==> src/rtl/wb_master_interface.sv <==
// Wishbone pipelined bus master.
// Converts a single-outstanding request/response handshake into one Wishbone
// transaction at a time. All bus outputs are registered, a saturating counter
// bounds how long cyc may stay high, and bus errors/timeouts are returned
// in-band on the response.
//
// state      | meaning
// -----------+-----------------------------------------------------------
// S_IDLE     | no transaction; req_ready high, next request latched here
// S_REQUEST  | cyc/stb high, payload held until the slave drops stall
// S_WAIT_ACK | cyc high, stb low, waiting for ack or error
module wb_master_interface #(
    parameter int ADDR_WIDTH     = 24,
    parameter int TIMEOUT_CYCLES = 255
) (
    input  logic                  clk,
    input  logic                  rst_n,
    input  logic                  req_valid,
    output logic                  req_ready,
    input  logic                  req_we,
    input  logic [ADDR_WIDTH-1:0] req_address,
    input  logic [3:0]            req_sel,
    input  logic [31:0]           req_data,
    output logic                  rsp_valid,
    output logic                  rsp_error,
    output logic                  rsp_timeout,
    output logic [31:0]           rsp_data,
    output logic                  busy,
    output logic                  wb_cyc_o,
    output logic                  wb_stb_o,
    output logic                  wb_we_o,
    output logic [ADDR_WIDTH-1:0] wb_adr_o,
    output logic [3:0]            wb_sel_o,
    output logic [31:0]           wb_data_o,
    input  logic                  wb_stall_i,
    input  logic                  wb_ack_i,
    input  logic                  wb_error_i,
    input  logic [31:0]           wb_data_i
);

    localparam logic [1:0] S_IDLE     = 2'd0;
    localparam logic [1:0] S_REQUEST  = 2'd1;
    localparam logic [1:0] S_WAIT_ACK = 2'd2;

    // A zero timeout disables the watchdog; keep a 1-bit counter so the
    // declarations stay legal.
    localparam bit TO_EN = (TIMEOUT_CYCLES > 0);
    localparam int CNT_W = TO_EN ? $clog2(TIMEOUT_CYCLES + 1) : 1;
    localparam logic [CNT_W-1:0] TO_LAST = CNT_W'(TO_EN ? TIMEOUT_CYCLES - 1 : 0);
    localparam logic [CNT_W-1:0] CNT_MAX = '1;

    logic [1:0]            r_state;
    logic                  r_cyc;
    logic                  r_stb;
    logic                  r_we;
    logic [ADDR_WIDTH-1:0] r_adr;
    logic [3:0]            r_sel;
    logic [31:0]           r_dat;
    logic [CNT_W-1:0]      r_to_cnt;
    logic                  r_rsp_valid;
    logic                  r_rsp_error;
    logic                  r_rsp_timeout;
    logic [31:0]           r_rsp_data;

    logic w_idle;
    logic w_in_flight;
    logic w_accept_req;
    logic w_bus_resp;
    logic w_timeout;
    logic w_done;

    assign w_idle       = (r_state == S_IDLE);
    assign w_in_flight  = !w_idle;
    assign w_accept_req = w_idle && req_valid;

    // ack/error count only once the slave has accepted the strobe; anything
    // seen while idle or while stalled is a protocol violation and dropped.
    assign w_bus_resp = (((r_state == S_REQUEST) && !wb_stall_i) || (r_state == S_WAIT_ACK))
                        && (wb_ack_i || wb_error_i);

    // A real response in the same cycle as the last allowed one wins.
    assign w_timeout = TO_EN && w_in_flight && !w_bus_resp && (r_to_cnt == TO_LAST);
    assign w_done    = w_bus_resp || w_timeout;

    // Transaction sequencing and registered bus payload.
    always_ff @(posedge clk or negedge rst_n) begin
        if (!rst_n) begin
            r_state <= S_IDLE;
            r_cyc   <= 1'b0;
            r_stb   <= 1'b0;
            r_we    <= 1'b0;
            r_adr   <= '0;
            r_sel   <= '0;
            r_dat   <= '0;
        end else begin
            case (r_state)
                S_IDLE: begin
                    if (req_valid) begin
                        r_we    <= req_we;
                        r_adr   <= req_address;
                        r_sel   <= req_sel;
                        r_dat   <= req_data;
                        r_cyc   <= 1'b1;
                        r_stb   <= 1'b1;
                        r_state <= S_REQUEST;
                    end
                end
                S_REQUEST: begin
                    if (w_done) begin
                        r_cyc   <= 1'b0;
                        r_stb   <= 1'b0;
                        r_state <= S_IDLE;
                    end else if (!wb_stall_i) begin
                        r_stb   <= 1'b0;
                        r_state <= S_WAIT_ACK;
                    end
                end
                S_WAIT_ACK: begin
                    if (w_done) begin
                        r_cyc   <= 1'b0;
                        r_state <= S_IDLE;
                    end
                end
                default: begin
                    r_cyc   <= 1'b0;
                    r_stb   <= 1'b0;
                    r_state <= S_IDLE;
                end
            endcase
        end
    end

    // Watchdog: counts cycles with cyc high and no response, saturating.
    always_ff @(posedge clk or negedge rst_n) begin
        if (!rst_n) begin
            r_to_cnt <= '0;
        end else if (w_accept_req) begin
            r_to_cnt <= '0;
        end else if (w_in_flight && !w_bus_resp && (r_to_cnt != CNT_MAX)) begin
            r_to_cnt <= r_to_cnt + 1'b1;
        end
    end

    // Response capture; fields are qualified by the one-cycle rsp_valid pulse.
    always_ff @(posedge clk or negedge rst_n) begin
        if (!rst_n) begin
            r_rsp_valid   <= 1'b0;
            r_rsp_error   <= 1'b0;
            r_rsp_timeout <= 1'b0;
            r_rsp_data    <= '0;
        end else begin
            r_rsp_valid <= w_done;
            if (w_bus_resp) begin
                r_rsp_timeout <= 1'b0;
                if (wb_error_i) begin
                    r_rsp_error <= 1'b1;
                    r_rsp_data  <= 32'hFFFF_FFFF;
                end else begin
                    r_rsp_error <= 1'b0;
                    r_rsp_data  <= wb_data_i;
                end
            end else if (w_timeout) begin
                r_rsp_error   <= 1'b1;
                r_rsp_timeout <= 1'b1;
                r_rsp_data    <= 32'hFFFF_FFFF;
            end
        end
    end

    assign req_ready   = w_idle;
    assign busy        = w_in_flight;
    assign wb_cyc_o    = r_cyc;
    assign wb_stb_o    = r_stb;
    assign wb_we_o     = r_we;
    assign wb_adr_o    = r_adr;
    assign wb_sel_o    = r_sel;
    assign wb_data_o   = r_dat;
    assign rsp_valid   = r_rsp_valid;
    assign rsp_error   = r_rsp_error;
    assign rsp_timeout = r_rsp_timeout;
    assign rsp_data    = r_rsp_data;

endmodule
==> config.mk <==
export PLATFORM = ihp-sg13g2
export DESIGN_NAME = wb_master_interface
export DESIGN_NICKNAME = d
export VERILOG_FILES = /design/src/rtl/wb_master_interface.sv
export SDC_FILE = /design/constraint.sdc
export NUM_CORES = 1
export LEC_CHECK = 0
export BUFFER_PORTS_ARGS = -buffer_cell sg13g2_buf_2
export CORE_MARGIN = 20
export CORE_UTILIZATION = 53
export CTS_CLUSTER_DIAMETER = 120
export DETAILED_ROUTE_END_ITERATION = 7
export PLACE_DENSITY = 0.86
export SYNTH_ARGS = -nofsm -noshare
export SYNTH_HDL_FRONTEND = slang
export SYNTH_SLANG_ARGS = --single-unit
==> constraint.sdc <==
create_clock -name clk -period 1.9 [get_ports clk]
set_clock_uncertainty 0.15 [all_clocks]
set_input_delay 0.19 -clock clk [delete_from_list [all_inputs] [get_ports clk]]
set_output_delay 0.19 -clock clk [all_outputs]
set_load 0.005 [all_outputs]
Yosys cells after proc, flatten, opt, wreduce, memory -nomap -nowiden. Cells that the tools add are included.

Mux-type cells: 20. $add $sub $neg: 1. Reductions and logical operators: 20. Eq/ne operators: 8. Bitwise gates (word level): 1.

Operators by type and width (count): $mux W32 (3); $mux W8 (2); $add A8 B1 Y8 const B (1); $eq A8 B8 Y1 const B (1); $mux W1 (8); $mux W2 (4); $ne A8 B8 Y1 const B (1); $logic_and A1 B1 Y1 (6); $pmux W2 S3 (1); $reduce_and A3 Y1 (2); $ne A2 B2 Y1 const B (2); $reduce_and A2 Y1 (2); $reduce_bool A2 Y1 (2); $logic_not A1 Y1 (3); $logic_or A1 B1 Y1 (3); $ne A3 B3 Y1 const B (1); $pmux W1 S3 (1); $eq A2 B1 Y1 const B (1); $eq A2 B2 Y1 const B (1); $logic_not A2 Y1 (1); $ne A2 B1 Y1 const B (1); $pmux W1 S2 (1); $reduce_or A2 Y1 (1); $not A1 Y1 (1).

Output and inout port bits: 100. Word-level logic and storage cells: 62. Input port bits: 99. Register bits: 108.

Longest topological paths before layout. Gate-level depths: netlist of the first run.

Word-level depth: 10. Mapped depth: 7. Depth with buffers taken out: 6.

Worst setup path before layout of the first run. Ideal clock, no wire load.

Path type: reg2reg. Start: register r_to_cnt[5]. End: register r_rsp_data[10], in the netlist rsp_data[10]. Required time: 1620 ps. Arrival time: 981 ps. Setup time: 130 ps. Cell stages (with the launch flop): 6. Path buffers: 1. Period minus slack after synthesis: 1261 ps. Setup slack: 639 ps. Cell sequence: dfrbpq_1 nand4_1 nor4_2 nor2_2 buf_8 a22oi_1.

Cells in the longest elaborated chain, start to end: 3.

RTL lines: from (decl) (RTL line 59) `logic [CNT_W-1:0] r_to_cnt;`; from (signal assigned) (RTL line 140) `r_to_cnt <= r_to_cnt + 1'b1;`; $eq A8 B8 Y1 (RTL line 82) `assign w_timeout = TO_EN && w_in_flight && !w_bus_resp && (r_to_cnt == TO_LAST);`; $logic_and A1 B1 Y1 (RTL line 82); $reduce_bool A2 Y1 (no source line); to (signal assigned) (RTL line 160) `r_rsp_data <= wb_data_i;`; to (decl) (RTL line 63) `logic [31:0] r_rsp_data;`.

Every way passes these cells. A chain may end at the register's enable or synchronous reset.

Worst setup path after layout of the first run.
Start: register r_state[1]. End: register r_rsp_data[26], in the netlist rsp_data[26].

Cells in the longest elaborated chain, start to end: 8. Elaborated cells between the ends (all ways): 12. Those cells by class: eq/ne: 2; mux: 1; reduce/logical: 9.

RTL lines: from (decl) (RTL line 52) `logic [1:0] r_state;`; from (signal assigned) (RTL line 88) `r_state <= S_IDLE;`; from (signal assigned) (RTL line 105) `r_state <= S_REQUEST;`; from (signal assigned) (RTL line 112) `r_state <= S_IDLE;`; $eq A2 B1 Y1 (RTL line 78) `assign w_bus_resp = (((r_state == S_REQUEST) && !wb_stall_i) || (r_state == S_WAIT_ACK))`; $logic_and A1 B1 Y1 (RTL line 78); $logic_or A1 B1 Y1 (RTL line 78); $logic_and A1 B1 Y1 (RTL line 79) `&& (wb_ack_i || wb_error_i);`; $logic_not A1 Y1 (RTL line 82); $logic_and A1 B1 Y1 (2 in series) (RTL line 82); $reduce_bool A2 Y1 (no source line).

Several ways; a longest one is shown, not always the timed one.

==> results of run 1 <==
==> cells by family (layout without fill, tap and decap cells) <==
logic type,Yosys count,count (layout),synth area share
DFF,108,108,0.661
AOI/OAI and AO/OA,54,54,0.0719
muxes,62,62,0.140
and+or+nand+nor,45,45,0.0535
buffers and inverters,91,436,0.0734
==> worst min-delay path by stage <==
stage / to / slack (ns) / cells after the start
after global routing: rsp_data[21] / 0.07 / 4
after CTS: rsp_data[21] / 0.06 / 4
after floorplan: r_to_cnt[3] / 0.12 / 1
final: rsp_data[21] / 0.07 / 4
after detailed placement: rsp_data[7] / 0.14 / 2
after global placement: rsp_data[1] / 0.13 / 2
==> routing by layer <==
| layer | wire, µm | share of wire | vias to the layer above | GRT usage |
|---|---|---|---|---|
| Metal1 | - | - | 1979 | - |
| Metal5 | 12 | 0.00055 | - | 0 |
| Metal4 | 1090 | 0.050 | 2 | 0.00657 |
| Metal3 | 7620 | 0.35 | 153 | 0.133 |
| Metal2 | 13200 | 0.60 | 1940 | 0.329 |
==> worst register-to-register path, delay by kind of cell, from the launching register on <==
kind | cells | stage delay [ns]
AO/OA/AOI/OAI | 2 | 0.35
AND/OR/NAND/NOR | 1 | 0.16
flip-flops | 1 | 0.21
buffers and inverters | 4 | 0.63
==> report_power, final <==
part           internal [µW]  total, µW  switching [µW]
logic                   1200       2120             922
clock network            642       1160             522
registers               4230       4570             339
total                   6070       7850            1780
==> registers in the layout, summed over array words and instances (netlist names) <==
name         flops
wb_sel_o         4
rsp_timeout      1
wb_cyc_o         1
rsp_error        1
wb_we_o          1
wb_stb_o         1
rsp_valid        1
r_state          2
r_to_cnt         8
wb_data_o       32
rsp_data        32
wb_adr_o        24
==> final cells by class <==
cell class	instances	area [µm²]	area share
repair buffers	340	3700	0.310
clock buffers	17	392	0.0328
flip-flops and latches	108	5290	0.443
multi-input cells	161	2130	0.178
inverters	75	410	0.0343
clock inverters	4	21.8	0.00182
==> per-stage QoR <==
step	cells	hold slack [ns]	worst slack (ns)	total power [µW]
after floorplan	360	0.121	0.639	5470
after global placement	588	0.133	0.445	6420
after detailed placement	588	0.138	0.338	6520
after CTS	705	0.0609	0.318	7810
after global routing	705	0.0732	0.149	8180
final	705	0.0712	0.263	7850
==> timing repair <==
action | in CTS | in global routing
gates resized for setup | 0 | 0
hold buffers | 96 | 0
hold endpoints to repair | 99 | 0
==> layout by cell type, fill, tap and decap left out <==
cell	synthesis	final
a22oi_1	32	32
buf_8	3	16
mux2_1	62	62
nor2b_1	3	3
o21ai_1	8	8
a221oi_1	4	4
buf_4	0	1
or3_1	1	1
nor4_2	1	1
inv_1	74	78
buf_2	7	200
a21oi_1	8	8
and3_2	1	1
nor3_1	4	4
dfrbpq_1	108	108
nand3b_1	1	1
nand4_1	3	3
and2_1	4	4
buf_1	6	44
nand3_1	4	4
or2_1	1	1
nor2_2	2	2
nor4_1	3	3
and3_1	2	2
nor2_1	5	5
a21o_1	2	2
nand2_1	9	9
dlygate4sd3_1	0	96
nand2b_1	1	1
inv_2	1	1
==> key figures, run 1 <==
Setup path
  – CP arrival: 1.69 ns
  – Worst Setup SP: r_state[1]
  – Worst reg2reg setup slack: around 0.26 ns
  – Worst setup EP type: register
  – Crit-path cells: buf_1 -> o21ai_1 -> nand4_1 -> inv_1 -> buf_1 -> buf_1 -> a22oi_1
  – Buffers & Inverters on Critical Path: 4
  – Delay-heaviest family, CP: buffers and inverters
  – RR Startpoint: r_state[1]
  – Delay of the slowest critical-path stage: 0.24 ns
  – R2R cell count: 7
  – R2R Path End: rsp_data[26]
  – Slowest CP cell: o21ai_1
  – CP most frequent cell: buf_1
  – Instance count on the critical path: 7
  – Worst setup endpoint: rsp_data[26]
  – Worst setup SP type: register
  – CP Max Fanout: 8
  – Class of the most critical setup path: reg -> reg
  – WP data required: 1.95 ns

Timing
  – Max-fanout violation count: 1
  – Final hold vios: 0
  – Max Transition Viols Final: 0
  – Setup TNS: 0 ns
  – RSZ-0062 raised after global routing: no
  – FMAX: 611 MHz
  – Slew @ Worst Pin: 0.305 ns
  – Final min period: 1.64 ns
  – Setup Viol. Count Final: 0
  – Period utilisation layout: 0.862
  – Slew HR: 0.878

Cells and area
  – Area Growth Syn to Fin: 49.2%
  – Fill count: 433
  – Final nets: approximately 800
  – Layout cell share with drive strength beyond 1: 0.315
  – # diodes: 0
  – Final Util: 0.833
  – Post-route design area: 0.0119 mm²

Synth
  – Synth top cells by count: dfrbpq_1, inv_1, mux2_1
  – Synth Register Bits: about 110
  – Top-count cell post-synth: dfrbpq_1
  – Post-synth top area cell: dfrbpq_1
  – Yosys warns: 1
  – Most area-consuming cells after synthesis: dfrbpq_1, mux2_1, inv_1
  – Syn_nets: around 460
  – Most common flop cell mapped by yosys: dfrbpq_1
  – Post-Synthesis Cells: 360
  – Mean Syn Cell Area: 22.2 µm²
  – Syn Std Cell Area: approximately 0.008 mm²
  – Synth top area share: 0.661
  – Post-synthesis cell type count: 28
  – Part of the Yosys area used for sequential elements: 0.661

Global route
  – Initial antenna violation count: 0
  – Grt ovf: 0
  – Tot GR Track Use: 0.111
  – Largest net degree at the start of global routing: 17
  – First-pass GRT wire length: 32,400 µm
  – Vias in the first global route: 4,075

Power and ir drop
  – Pwr dens: 657 mW/mm²
  – Worst ir drop on vdd: 8.09 mV
  – LEAKAGE: 0.277 µW

Die
  – Die height: 163 µm
  – # Taps: 0
  – Area of the die: 0.0265 mm²
  – # rows: 31
  – Die extent in x: roughly 160 µm
  – Core Area: 0.0143 mm²
  – # IOs: 199
  – Initial Util: 0.558

Clock tree
  – Worst-Skew Late Latency: 0.34 ns
  – Longest Clk Path Bufs: 2
  – Clock Pin Slew Worst Setup and Hold Paths: ~0.04 ns
  – Num CTS Buffers: 17
  – Setup bufs post-CTS: 0
  – Root buffer cell: buf_4
  – Clk sinks: 108
  – Htree depth: 4
  – CTS tree: done

Status
  – Status: finished with violations
  – Failing checks: fanout limit

Worst hold path
  – Hold Startpoint: wb_ack_i
  – Hold Path Class: in -> reg

Routing
  – First-pass DRT Iterations: 4
  – Drt initial violations: 215
  – Via density: 5.78
  – DRC viols: 0
  – Total number of vias: 4,074
  – Routed length per instance: ~31 µm
  – Post-DRT Antenna Nets: 0
  – Routed Wire Length: 22,000 µm

Place
  – Dpl hpwl: 15,000 µm
  – Buffers on Ports: a little under 200
  – Placer Congestion: just under 0.6
  – Placed cell areas: 0.00996 mm²

Job
  – Max-Cap Viols: 0
(Power assumes the default switching activity.)
==> run 2: changes to the inputs <==
--- a/config.mk
+++ b/config.mk
@@ -6,11 +6,13 @@
 export NUM_CORES = 1
 export LEC_CHECK = 0
 export BUFFER_PORTS_ARGS = -buffer_cell sg13g2_buf_2
+export CAP_MARGIN = 20
 export CORE_MARGIN = 20
-export CORE_UTILIZATION = 53
+export CORE_UTILIZATION = 54
+export CTS_BUF_LIST = sg13g2_buf_8
 export CTS_CLUSTER_DIAMETER = 120
 export DETAILED_ROUTE_END_ITERATION = 7
-export PLACE_DENSITY = 0.86
+export PLACE_DENSITY = 0.87
 export SYNTH_ARGS = -nofsm -noshare
 export SYNTH_HDL_FRONTEND = slang
 export SYNTH_SLANG_ARGS = --single-unit
==> key figures, run 2 (synthesis results as in run 1) <==
Timing
  – Max-fanout violation count: 1 (unchanged)
  – Setup TNS: 0 ns (unchanged)
  – Period utilisation layout: 0.917 (was 0.862)
  – FMAX: 574 MHz (was 611 MHz)
  – Post-route setup slack: 0.159 ns (was 0.263 ns)
  – Slew @ Worst Pin: 0.278 ns (was 0.305 ns)
  – Final hold vios: 0 (unchanged)
  – Slew HR: 0.889 (was 0.878)
  – RSZ-0062 raised after global routing: no (unchanged)
  – Final min period: 1.74 ns (was 1.64 ns)
  – Hold slack: 0.00465 ns (was 0.0712 ns)
  – Max Transition Viols Final: 0 (unchanged)
  – Setup Viol. Count Final: 0 (unchanged)

Clock tree
  – Num CTS Buffers: 17 (unchanged)
  – Clk sinks: 108 (unchanged)
  – Worst-Skew Late Latency: 0.23 ns (was 0.34 ns)
  – CTS tree: done (unchanged)
  – Clock Pin Slew Worst Setup and Hold Paths: 0.03 ns (was 0.04 ns)
  – Htree depth: 4 (unchanged)
  – Root buffer cell: buf_8 (was buf_4)
  – Longest Clk Path Bufs: 2 (unchanged)
  – Setup bufs post-CTS: 0 (unchanged)

Die
  – Initial Util: 0.563 (was 0.558)
  – # rows: 31 (unchanged)
  – Core Area: 0.0142 mm² (was 0.0143 mm²)
  – # Taps: 0 (unchanged)
  – # IOs: 199 (unchanged)
  – Die extent in x: 162 µm (was 163 µm)
  – Die height: 162 µm (was 163 µm)
  – Area of the die: 0.0262 mm² (was 0.0265 mm²)

Place
  – Dpl hpwl: 15,400 µm (was 15,000 µm)
  – Placer Congestion: 0.571 (was 0.578)
  – DP Cell Count: 582 (was 588)
  – Placed cell areas: 0.00993 mm² (was 0.00996 mm²)
  – Buffers on Ports: 198 (unchanged)
  – Pre-CTS WS: 0.387 ns (was 0.338 ns)

Cells and area
  – # diodes: 0 (unchanged)
  – Post-Layout Cell Count: 667 (was 705)
  – Area Growth Syn to Fin: 42.3% (was 49.2%)
  – Most frequent cells in the layout: buf_2, dfrbpq_1, inv_1 (was buf_2, dfrbpq_1, dlygate4sd3_1)
  – Post-route design area: 0.0114 mm² (was 0.0119 mm²)
  – Final nets: 764 (was 802)
  – Leading cell type in the layout, fill and taps excluded: buf_2 (unchanged)
  – Fill count: 443 (was 433)
  – Layout cell share with drive strength beyond 1: 0.339 (was 0.315)

Power and ir drop
  – LEAKAGE: 0.298 µW (was 0.277 µW)
  – Worst ir drop on vdd: 14.8 mV (was 8.09 mV)
  – Pwr dens: 696 mW/mm² (was 657 mW/mm²)

Worst hold path
  – Hold path cells: 2 (was 4)
  – Hold Startpoint: req_address[19] (was wb_ack_i)
  – Hold Path Class: in -> reg (unchanged)
  – Hold EP: wb_adr_o[19] (was rsp_data[21])

Setup path
  – CP arrival: 1.69 ns (about the same)
  – CP Max Fanout: 8 (unchanged)
  – R2R cell count: 8 (was 7)
  – R2R Path End: rsp_data[5] (was rsp_data[26])
  – WP data required: 1.84 ns (was 1.95 ns)
  – Worst reg2reg setup slack: 0.16 ns (was 0.26 ns)
  – Class of the most critical setup path: reg -> reg (unchanged)
  – RR Startpoint: r_state[0] (was r_state[1])
  – Worst setup SP type: register (unchanged)
  – Worst setup EP type: register (unchanged)

Global route
  – Vias in the first global route: 3,951 (was 4,075)
  – Largest net degree at the start of global routing: 17 (unchanged)
  – Metal4 usage: 0.00926 (was 0.00657)
  – Tot GR Track Use: 0.110 (was 0.111)
  – Grt ovf: 0 (unchanged)
  – Global route hottest layer: Metal2 (unchanged)
  – Initial antenna violation count: 0 (unchanged)
  – GR Metal2 Demand/Resource: 0.329 (about the same)
  – First-pass GRT wire length: 31,400 µm (was 32,400 µm)
  – Metal3 GRT Util: 0.129 (was 0.133)

Routing
  – Via density: 6.19 (was 5.78)
  – DRC viols: 0 (unchanged)
  – First-pass DRT Iterations: 4 (unchanged)
  – Total number of vias: 4,128 (was 4,074)
  – Routed length per instance: 34.8 µm (was 31.2 µm)
  – Routed Wire Length: 23,200 µm (was 22,000 µm)
  – Post-DRT Antenna Nets: 0 (unchanged)
  – Drt initial violations: 274 (was 215)

Status
  – Failing checks: fanout limit (unchanged)
  – Status: finished with violations (unchanged)

Job
  – Max-Cap Viols: 0 (unchanged)
-- run 2: stage by stage --
step | utilization | total power [µW]
2_1_floorplan | - | 5470
5_1_grt | 0.801 | 8220
4_1_cts | 0.791 | 7790
3_3_place_gp | 0.698 | 6420
3_5_place_dp | 0.698 | 6520
6_report | 0.801 | 7930
-- run 2: what timing repair did --
item / 4_1_cts / 5_1_grt
resized for setup: 0 / 0
hold buffers: 55 / 9
endpoints found under the hold margin: 55 / 9
-- run 2: power by group --
part / total (µW) / switching [µW] / internal, µW
sequential: 4590 / 363 / 4230
clock: 1220 / 559 / 660
combinational: 2120 / 966 / 1150
-- run 2: worst max path at each step --
| stage | from | end | slack, ns | cells past startpoint |
|---|---|---|---|---|
| floorplan | r_to_cnt[5] | rsp_data[10] | 0.64 | 5 |
| global placement | wb_stall_i | rsp_data[11] | 0.45 | 7 |
| detailed placement | r_state[0] | rsp_data[5] | 0.39 | 8 |
| CTS | r_state[0] | rsp_data[5] | 0.34 | 8 |
| global route | r_state[0] | rsp_data[5] | 0.008 | 8 |
| finish | r_state[0] | rsp_data[5] | 0.16 | 8 |
-- run 2: final cells by class --
type	count	area (µm²)	area share
Timing Repair Buffer	302	3140	0.276
Clock inverter	4	21.8	0.00191
Multi-Input combinational cell	161	2130	0.187
Clock buffer	17	401	0.0352
Sequential cell	108	5290	0.464
Inverter	75	410	0.0360
-- run 2: metal layers --
layer   vias up  part of all wire  wire, µm
Metal3      211              0.34      7930
Metal2     2000              0.59     13600
Metal4        2             0.072      1670
Metal1     1915                 -         -
Metal5        -                 0         0
-- run 2: worst max-delay path: stages (launching register included) --
cell      delay, ns
dfrbpq_1       0.22
buf_1          0.18
nor2_2         0.11
inv_1          0.11
nand4_1        0.17
inv_1          0.19
buf_1          0.17
buf_1          0.19
a22oi_1        0.11
